### config.mk
export PLATFORM = ihp-sg13g2
export DESIGN_NAME = msk_s2p_frm_flat
export DESIGN_NICKNAME = d
export VERILOG_FILES = /design/src/rtl/msk_pkg.sv /design/src/rtl/msk_s2p_frm_if.sv /design/src/rtl/msk_dly_line.sv /design/src/rtl/msk_s2p_frm.sv /design/src/flat_wrapper.sv
export SDC_FILE = /design/constraint.sdc
export NUM_CORES = 1
export LEC_CHECK = 0
export BUFFER_PORTS_ARGS = -buffer_cell sg13g2_buf_2
export CORE_MARGIN = 20
export CORE_UTILIZATION = 49
export DETAILED_ROUTE_END_ITERATION = 10
export PLACE_DENSITY = 0.77
export SLEW_MARGIN = 20
export SYNTH_ARGS = -nofsm -noshare
export SYNTH_HDL_FRONTEND = slang
export SYNTH_SLANG_ARGS = --single-unit
### constraint.sdc
create_clock -name logic_clk_in -period 1.1 [get_ports logic_clk_in]
set_clock_uncertainty 0.15 [all_clocks]
set_input_delay 0.11 -clock logic_clk_in [delete_from_list [all_inputs] [get_ports logic_clk_in]]
set_output_delay 0.11 -clock logic_clk_in [all_outputs]
set_load 0.05 [all_outputs]
### src/rtl/msk_pkg.sv
// Shared constants and types for the MSK transmit chain stages.
package msk_pkg;

  localparam int unsigned MSK_FRAME_BITS = 32;
  localparam int unsigned MSK_PULSE_DLY  = 41;
  localparam int unsigned MSK_CNT_W      = 7;
  localparam logic        MSK_I_INIT     = 1'b1;
  localparam logic        MSK_Q_INIT     = 1'b0;

  // Registered serial-to-parallel outputs, packed in debug-bus order (pulse at LSB)
  typedef struct packed {
    logic q;
    logic i;
    logic valid;
    logic pulse;
  } s2p_sym_t;

endpackage

### src/rtl/msk_s2p_frm_if.sv
// Bit-stream input / rate-held I/Q output bundle of the MSK serial-to-parallel framer.
interface msk_s2p_frm_if
  import msk_pkg::*;
#(
  parameter int unsigned CNT_W = MSK_CNT_W
) ();

  logic             frame_pulse_in;
  logic             bit_valid_in;
  logic             bit_data_in;
  logic             s2p_pulse_out;
  logic             s2p_valid_out;
  logic             s2p_i_out;
  logic             s2p_q_out;
  logic [CNT_W-1:0] bit_cnt_out;
  logic             frame_done_out;
  logic             overrun_err_out;
  logic [63:0]      debug_signal;

  modport master (
    output frame_pulse_in, bit_valid_in, bit_data_in,
    input  s2p_pulse_out, s2p_valid_out, s2p_i_out, s2p_q_out,
    input  bit_cnt_out, frame_done_out, overrun_err_out, debug_signal
  );

  modport slave (
    input  frame_pulse_in, bit_valid_in, bit_data_in,
    output s2p_pulse_out, s2p_valid_out, s2p_i_out, s2p_q_out,
    output bit_cnt_out, frame_done_out, overrun_err_out, debug_signal
  );

endinterface

### src/rtl/msk_dly_line.sv
// Fixed-length shift-register pulse delay; output is high exactly DLY cycles after the input.
module msk_dly_line #(
  parameter int unsigned DLY = 2
) (
  input  logic clk,
  input  logic rst_n,
  input  logic pulse,
  output logic pulse_dly
);

  logic [DLY-1:0] sr_q;

  always_ff @(posedge clk or negedge rst_n) begin
    if (!rst_n) begin
      sr_q <= '0;
    end else begin
      sr_q <= {sr_q[DLY-2:0], pulse};
    end
  end

  assign pulse_dly = sr_q[DLY-1];

endmodule

### src/rtl/msk_s2p_frm.sv
// MSK differential encoder and serial-to-parallel splitter with internal frame counting,
// overrun detection and a re-timed frame pulse for the downstream modulator.
module msk_s2p_frm
  import msk_pkg::*;
#(
  parameter int unsigned FRAME_BITS = MSK_FRAME_BITS,
  parameter int unsigned CNT_W      = MSK_CNT_W,
  parameter int unsigned PULSE_DLY  = MSK_PULSE_DLY,
  parameter bit          DIFF_EN    = 1'b1,
  parameter logic        I_INIT     = MSK_I_INIT,
  parameter logic        Q_INIT     = MSK_Q_INIT
) (
  input logic           logic_clk_in,
  input logic           logic_rst_n_in,
  msk_s2p_frm_if.slave  s2p
);

  localparam logic [CNT_W-1:0] FRAME_CNT = CNT_W'(FRAME_BITS);

  logic [CNT_W-1:0] cnt_q;
  logic             enc_q;
  logic             v1_q;
  logic             done1_q;
  logic             ovr_q;
  logic             phase_q;
  logic             i_q;
  logic             q_q;
  logic             valid_q;
  logic             done_q;
  logic             pulse_dly;

  logic             frame_full_c;
  logic             bit_acc_c;
  logic             enc_ref_c;
  logic             enc_nxt_c;
  logic [CNT_W-1:0] cnt_base_c;
  logic [CNT_W-1:0] cnt_nxt_c;
  s2p_sym_t         sym_c;

  // A pulse restarts the frame in the same cycle, so a coincident bit counts against the new frame
  assign frame_full_c = (cnt_q == FRAME_CNT);
  assign bit_acc_c    = s2p.bit_valid_in && (s2p.frame_pulse_in || !frame_full_c);
  assign enc_ref_c    = s2p.frame_pulse_in ? 1'b1 : enc_q;
  assign enc_nxt_c    = DIFF_EN ? ~(s2p.bit_data_in ^ enc_ref_c) : s2p.bit_data_in;
  assign cnt_base_c   = s2p.frame_pulse_in ? '0 : cnt_q;
  assign cnt_nxt_c    = cnt_base_c + CNT_W'(1);

  // Stage 1: bit acceptance, encoder state, frame counter and overrun flag
  always_ff @(posedge logic_clk_in or negedge logic_rst_n_in) begin
    if (!logic_rst_n_in) begin
      cnt_q   <= '0;
      enc_q   <= 1'b1;
      v1_q    <= 1'b0;
      done1_q <= 1'b0;
      ovr_q   <= 1'b0;
    end else begin
      v1_q    <= bit_acc_c;
      done1_q <= bit_acc_c && (cnt_nxt_c == FRAME_CNT);
      if (bit_acc_c) begin
        cnt_q <= cnt_nxt_c;
        enc_q <= enc_nxt_c;
      end else if (s2p.frame_pulse_in) begin
        cnt_q <= '0;
        enc_q <= 1'b1;
      end
      if (s2p.bit_valid_in && !s2p.frame_pulse_in && frame_full_c) begin
        ovr_q <= 1'b1;
      end
    end
  end

  // Stage 2: I/Q split; a frame pulse presets I/Q and discards the bit still in stage 1
  always_ff @(posedge logic_clk_in or negedge logic_rst_n_in) begin
    if (!logic_rst_n_in) begin
      i_q     <= I_INIT;
      q_q     <= Q_INIT;
      phase_q <= 1'b0;
      valid_q <= 1'b0;
      done_q  <= 1'b0;
    end else if (s2p.frame_pulse_in) begin
      i_q     <= I_INIT;
      q_q     <= Q_INIT;
      phase_q <= 1'b0;
      valid_q <= 1'b0;
      done_q  <= 1'b0;
    end else begin
      valid_q <= v1_q;
      done_q  <= v1_q && done1_q;
      if (v1_q) begin
        if (phase_q) begin
          i_q <= enc_q;
        end else begin
          q_q <= enc_q;
        end
        phase_q <= ~phase_q;
      end
    end
  end

  msk_dly_line #(
    .DLY (PULSE_DLY)
  ) u_dly_line (
    .clk       (logic_clk_in),
    .rst_n     (logic_rst_n_in),
    .pulse     (s2p.frame_pulse_in),
    .pulse_dly (pulse_dly)
  );

  assign sym_c = '{q: q_q, i: i_q, valid: valid_q, pulse: pulse_dly};

  assign s2p.s2p_pulse_out   = pulse_dly;
  assign s2p.s2p_valid_out   = valid_q;
  assign s2p.s2p_i_out       = i_q;
  assign s2p.s2p_q_out       = q_q;
  assign s2p.bit_cnt_out     = cnt_q;
  assign s2p.frame_done_out  = done_q;
  assign s2p.overrun_err_out = ovr_q;
  assign s2p.debug_signal    = {54'd0, ovr_q, sym_c, phase_q, enc_q, v1_q,
                                s2p.bit_data_in, s2p.bit_valid_in};

endmodule

### src/flat_wrapper.sv
// flat-port wrapper written by rule: the top's interface ports become plain ports
module msk_s2p_frm_flat import msk_pkg::*;
#(
  parameter int unsigned FRAME_BITS = MSK_FRAME_BITS,
  parameter int unsigned CNT_W      = MSK_CNT_W,
  parameter int unsigned PULSE_DLY  = MSK_PULSE_DLY,
  parameter bit          DIFF_EN    = 1'b1,
  parameter logic        I_INIT     = MSK_I_INIT,
  parameter logic        Q_INIT     = MSK_Q_INIT
)
  (logic_clk_in, logic_rst_n_in, s2p_frame_pulse_in, s2p_bit_valid_in, s2p_bit_data_in, s2p_s2p_pulse_out, s2p_s2p_valid_out, s2p_s2p_i_out, s2p_s2p_q_out, s2p_bit_cnt_out, s2p_frame_done_out, s2p_overrun_err_out, s2p_debug_signal);
  msk_s2p_frm_if #(.CNT_W(CNT_W)) s2p_i ();
  input logic logic_clk_in;
  input logic logic_rst_n_in;
  input wire logic [$bits(s2p_i.frame_pulse_in)-1:0] s2p_frame_pulse_in;
  input wire logic [$bits(s2p_i.bit_valid_in)-1:0] s2p_bit_valid_in;
  input wire logic [$bits(s2p_i.bit_data_in)-1:0] s2p_bit_data_in;
  output wire logic [$bits(s2p_i.s2p_pulse_out)-1:0] s2p_s2p_pulse_out;
  output wire logic [$bits(s2p_i.s2p_valid_out)-1:0] s2p_s2p_valid_out;
  output wire logic [$bits(s2p_i.s2p_i_out)-1:0] s2p_s2p_i_out;
  output wire logic [$bits(s2p_i.s2p_q_out)-1:0] s2p_s2p_q_out;
  output wire logic [$bits(s2p_i.bit_cnt_out)-1:0] s2p_bit_cnt_out;
  output wire logic [$bits(s2p_i.frame_done_out)-1:0] s2p_frame_done_out;
  output wire logic [$bits(s2p_i.overrun_err_out)-1:0] s2p_overrun_err_out;
  output wire logic [$bits(s2p_i.debug_signal)-1:0] s2p_debug_signal;
  assign s2p_i.frame_pulse_in = s2p_frame_pulse_in;
  assign s2p_i.bit_valid_in = s2p_bit_valid_in;
  assign s2p_i.bit_data_in = s2p_bit_data_in;
  assign s2p_s2p_pulse_out = s2p_i.s2p_pulse_out;
  assign s2p_s2p_valid_out = s2p_i.s2p_valid_out;
  assign s2p_s2p_i_out = s2p_i.s2p_i_out;
  assign s2p_s2p_q_out = s2p_i.s2p_q_out;
  assign s2p_bit_cnt_out = s2p_i.bit_cnt_out;
  assign s2p_frame_done_out = s2p_i.frame_done_out;
  assign s2p_overrun_err_out = s2p_i.overrun_err_out;
  assign s2p_debug_signal = s2p_i.debug_signal;
  msk_s2p_frm #(.FRAME_BITS(FRAME_BITS), .CNT_W(CNT_W), .PULSE_DLY(PULSE_DLY), .DIFF_EN(DIFF_EN), .I_INIT(I_INIT), .Q_INIT(Q_INIT)) u_core (.logic_clk_in(logic_clk_in), .logic_rst_n_in(logic_rst_n_in), .s2p(s2p_i));
endmodule
# [Yosys cells after proc, flatten, opt, wreduce, memory -nomap -nowiden]
# Cells that the tools add are included.
[word_totals] ff_bits=57 in_bits=5 output_inout_bits=77 word_cells=44
[op_classes] add_sub_neg=1 n_eq_ne=3 muxes=14 n_bitwise=3 n_reduce_logical=12
[op_table] cell="== test 7 x 6 -> 1 bit, second input constant" count=2
[op_table] cell="two-way mux 7 bit" count=2
[op_table] cell="two-way mux 1 bit" count=12
[op_table] cell="adder 7 x 1 -> 7 bit, second input constant" count=1
[op_table] cell="logical AND 1 bit" count=5
[op_table] cell="AND reduction 2 bit" count=2
[op_table] cell="nonzero test 2 bit" count=2
[op_table] cell="logical NOT 1 bit" count=2
[op_table] cell="inequality test 2 bit, second input constant" count=1
[op_table] cell="inverter 1 bit" count=2
[op_table] cell="logical OR 1 bit" count=1
[op_table] cell="XOR 1 bit" count=1

# [Longest topological paths before layout]
[depth] ltp_word=5 depth_mapped=4 depth_no_buf=4

# [Hierarchy]
# A second synthesis with hierarchy kept.
[hier_totals] cells_unflattened=168 hier_area_um2=3717.7
[by_module_without_submodules] mod="msk_dly_line" n_inst=1 cells_each=41 area_per_inst_um2=2008.5
[by_module_without_submodules] mod="msk_s2p_frm" n_inst=1 cells_each=127 area_per_inst_um2=1709.2

# [Worst setup path after synthesis]
# Ideal clock, no wire load.
[synth_path] path_kind="register to register" startpoint="register u_core.cnt_q[1] (netlist: u_core.s2p.bit_cnt_out[1])" endpoint="register u_core.cnt_q[6] (netlist: u_core.s2p.bit_cnt_out[6])" setup_ps=123 arrival_time_ps=902 t_required_ps=827 path_slack_ps=-74 stages_incl_launch_ff=5 n_path_buf=0 period_less_slack_ps=1174 cell_sequence="dfrbpq_1 -> and4_1 -> nand4_1 -> xor2_1 -> nor2_1"
[synth_via] elab_chain_len=5 word_cells_on_any_way=7
[synth_lines] item="start, declared" line="msk_s2p_frm.sv:20" rtl="logic [CNT_W-1:0] cnt_q;"
[synth_lines] item="start signal, assigned" line="msk_s2p_frm.sv:60" rtl="cnt_q <= cnt_nxt_c;"
[synth_lines] item="branches (longest 4 deep; another with adder 7 x 1 -> 7 bit)"
[synth_lines] item="two-way mux 7 bit *" line="msk_s2p_frm.sv:59" rtl="if (bit_acc_c) begin"
# Mark *: on every way between the ends.
# A chain may end at the register's enable or synchronous reset.

# [Worst setup path in the final report]
[layout_path] startpoint="input s2p_bit_valid_in" endpoint="register u_core.cnt_q[6] (netlist: u_core.s2p.bit_cnt_out[6])"
[layout_via] elab_chain_len=2
[layout_lines] item="start, declared" line="flat_wrapper.sv:16" rtl="input wire logic [$bits(s2p_i.bit_valid_in)-1:0] s2p_bit_valid_in;"
[layout_lines] item="logical AND 1 bit" line="msk_s2p_frm.sv:42" rtl="assign bit_acc_c = s2p.bit_valid_in && (s2p.frame_pulse_in || !frame_full_c);"
[layout_lines] item="two-way mux 7 bit" line="msk_s2p_frm.sv:59"
# Every way passes these cells.

==> run metrics <==
status complete, but fails checks; failing checks max-fanout violations; DR iter-0 viols 33; Min-Delay Endpoint u_core.u_dly_line.sr_q[28]; gr ovfl total 0; Pwr per Cell Area 1101 nW/um2; reg-to-reg critical path startpoint u_core.s2p.bit_cnt_out[0]; max-fanout violation count 1; row cnt 22; TritonCTS buffer count 17; Clock Pin Slew Worst Setup and Hold Paths around 30 ps; first-pass GRT wire length 8.431 mm; CTS sink cnt 57; via count just over 1,000; FF-to-FF End u_core.s2p.bit_cnt_out[1]; drc violations 0; initial antenna violation count 0; Worst Max-Slew Pin Slew 208.8 ps; Finished Cell Area 4612 um2; Setup-failing EPs final 0; largest net degree at the start of global routing 17; FF/Latch Area 2800 um2; post-synthesis sequential area ratio 75.18%; wire per inst 24.05 um; critical path peak fanout 4; Routed Antenna Nets 0; Slew Limit Fails 0; Clk Latency, worst-skew pair 320 ps; simple-gate portion of the synthesized area 6.742%; Die Span Y 127.1 um; Final WS setup 34.83 ps; Hold Crit Depth 0; Netlist Area Pre-Place 3714 um2; port bufs 27; area grow syn2layout 24.18%; critical path required time roughly 1200 ps; Worst R2R Path Depth 4; dpl hpwl 4.158 mm; CTS tree built; Tmin final roughly 1100 ps; vias in the first global route 1,174; drt pass-1 iters 3; max_cap viols 0; Initial Util 51.41%; combinational family with the most area after synthesis buffers and inverters; Setup TNS 0 ps; Seq cells post-synth between 50 and 60; crit-path max cell delay between 300 and 400 ps; Critical Path Start Type input port; tap cells 0; detailed-route wire length 5.699 mm; CP Buf/Inv Count 2; fillers 339; CP max-delay cell dlygate4sd3_1; flop-to-flop setup slack 40 ps; nets 229; Die Width 127.1 um; Mapped Cells 168; root buf cell buf_4; GR Util All Layers 5.180%; crit share post-route 96.83%; Worst Hold Class reg -> reg; Synth Area per Inst roughly 22 um2; leading cell type in the layout, fill and taps excluded tielo; CP delay by family, top buffers and inverters; multiplexer share of the synthesized area 0%; Leakage 197.4 nW; Slew headroom 91.67%; crit end category flop; RSZ-0062 raised after global routing no; commonest cells after routing, fill and taps aside tielo, dfrbpq_1, buf_2; XOR/XNOR Fraction of Synth Area 3.127%; Bufs on Longest Clock Path 2; fmax 938.8 MHz; Hold Vio Cnt, Final 0; n_diodes 0; die footprint 16,140 um2; worst slack, placed 47.98 ps; multi-input logic area approximately 420 um2; # IOs just over 80; Synth warnings 1; crit path cell chain buf_2, dlygate4sd3_1, and4_2, nand4_1, xor2_1, nor2_1; layout cell share with drive strength beyond 1 22.78%; Arrival @ worst endpoint between 1000 and 1500 ps; Via density approximately 4.3; peak supply drop 7.063 mV; Placed Area 3999 um2; Hold Path Origin u_core.u_dly_line.sr_q[27]; core area 7225 um2; htree depth 4; post-synthesis compound-gate area fraction roughly 1.3%; critical setup path kind in -> reg; RD Place Congestion 0.5409; Unique masters post-synth 20
==> final cells by class <==
type                       count  area share, %
sequential                    57          60.70
multi-input combinational     40          9.127
tie                           54          8.497
clock inverter                 7         0.8261
timing repair buffer          49          10.50
clock buffer                  25          9.756
inverter                       5         0.5901
==> Yosys cell counts <==
master,number,area (um2)
a21o_1,1,12.70
a21oi_1,3,27.22
and2_1,2,18.14
and4_1,1,14.52
buf_1,65,471.7
dfrbpq_1,57,2792
inv_1,5,27.22
nand2_1,2,14.52
nand2b_1,3,27.22
nand3_1,3,27.22
nand3b_1,1,12.70
nand4_1,2,21.77
nor2_1,10,72.58
nor2b_1,1,9.072
nor4_1,1,10.89
nor4_2,1,21.77
o21ai_1,1,9.072
tielo,1,7.258
xnor2_1,3,43.55
xor2_1,5,72.58
==> power breakdown <==
part           internal [mW]  switching [mW]
Combinational         0.0724           0.319
Clock                   1.19           0.610
Sequential              2.85          0.0295
Total                   4.12           0.958
==> worst max-delay path by stage <==
stage,start,slack [ps],to,cells after the start
after floorplan,u_core.s2p.bit_cnt_out[4],20,u_core.s2p.bit_cnt_out[0],4
after global placement,s2p_bit_valid_in,80,u_core.s2p.bit_cnt_out[6],5
after detailed placement,s2p_bit_valid_in,50,u_core.s2p.bit_cnt_out[6],5
after CTS,u_core.s2p.bit_cnt_out[4],10,s2p_bit_cnt_out[4],2
after global routing,s2p_bit_valid_in,3,u_core.s2p.bit_cnt_out[6],6
final,s2p_bit_valid_in,30,u_core.s2p.bit_cnt_out[6],6
==> timing repair <==
action                                  in CTS  in global routing
endpoints found under the setup margin       0                  3
hold endpoints to repair                    14                  0
hold buffers                                 6                  0
setup buffers                                0                  2
resized for setup                            0                  4
==> metrics by stage <==
stage | hold WS, ps | total power, mW | instances | util (%)
after floorplan | -7.770 | 3.222 | 221 | -
after global placement | 34.54 | 3.265 | 197 | 55.35
after detailed placement | 34.22 | 3.268 | 197 | 55.35
after CTS | 39.62 | 5.094 | 235 | 63.46
after global routing | 43.35 | 5.231 | 237 | 63.84
final | 40.51 | 5.078 | 237 | 63.84
==> flip-flops by register name, indices dropped and copies added, names as in the netlist <==
| name | cells |
|---|---|
| u_core.done1_q | 1 |
| u_core.s2p.s2p_i_out | 1 |
| u_core.s2p.s2p_q_out | 1 |
| u_core.v1_q | 1 |
| u_core.enc_q | 1 |
| u_core.s2p.frame_done_out | 1 |
| u_core.s2p.s2p_valid_out | 1 |
| u_core.u_dly_line.sr_q | 41 |
| u_core.phase_q | 1 |
| u_core.s2p.bit_cnt_out | 7 |
| u_core.s2p.overrun_err_out | 1 |
==> logic make-up after synthesis <==
kind of cell	Yosys count
buffers and inverters	70
other	1
xor gates and xnor gates	8
and+or+nand+nor	27
DFF	57
AOI/OAI and AO/OA	5
==> layer usage <==
layer	GRT usage (%)	vias up	share of wire (%)	routed length (um)
Metal1	-	587	-	-
Metal2	12.71	421	55	3155
Metal3	8.515	4	44	2536
Metal4	0	0	0.14	8
Metal5	0	-	0	0
(Power assumes the default switching activity.)
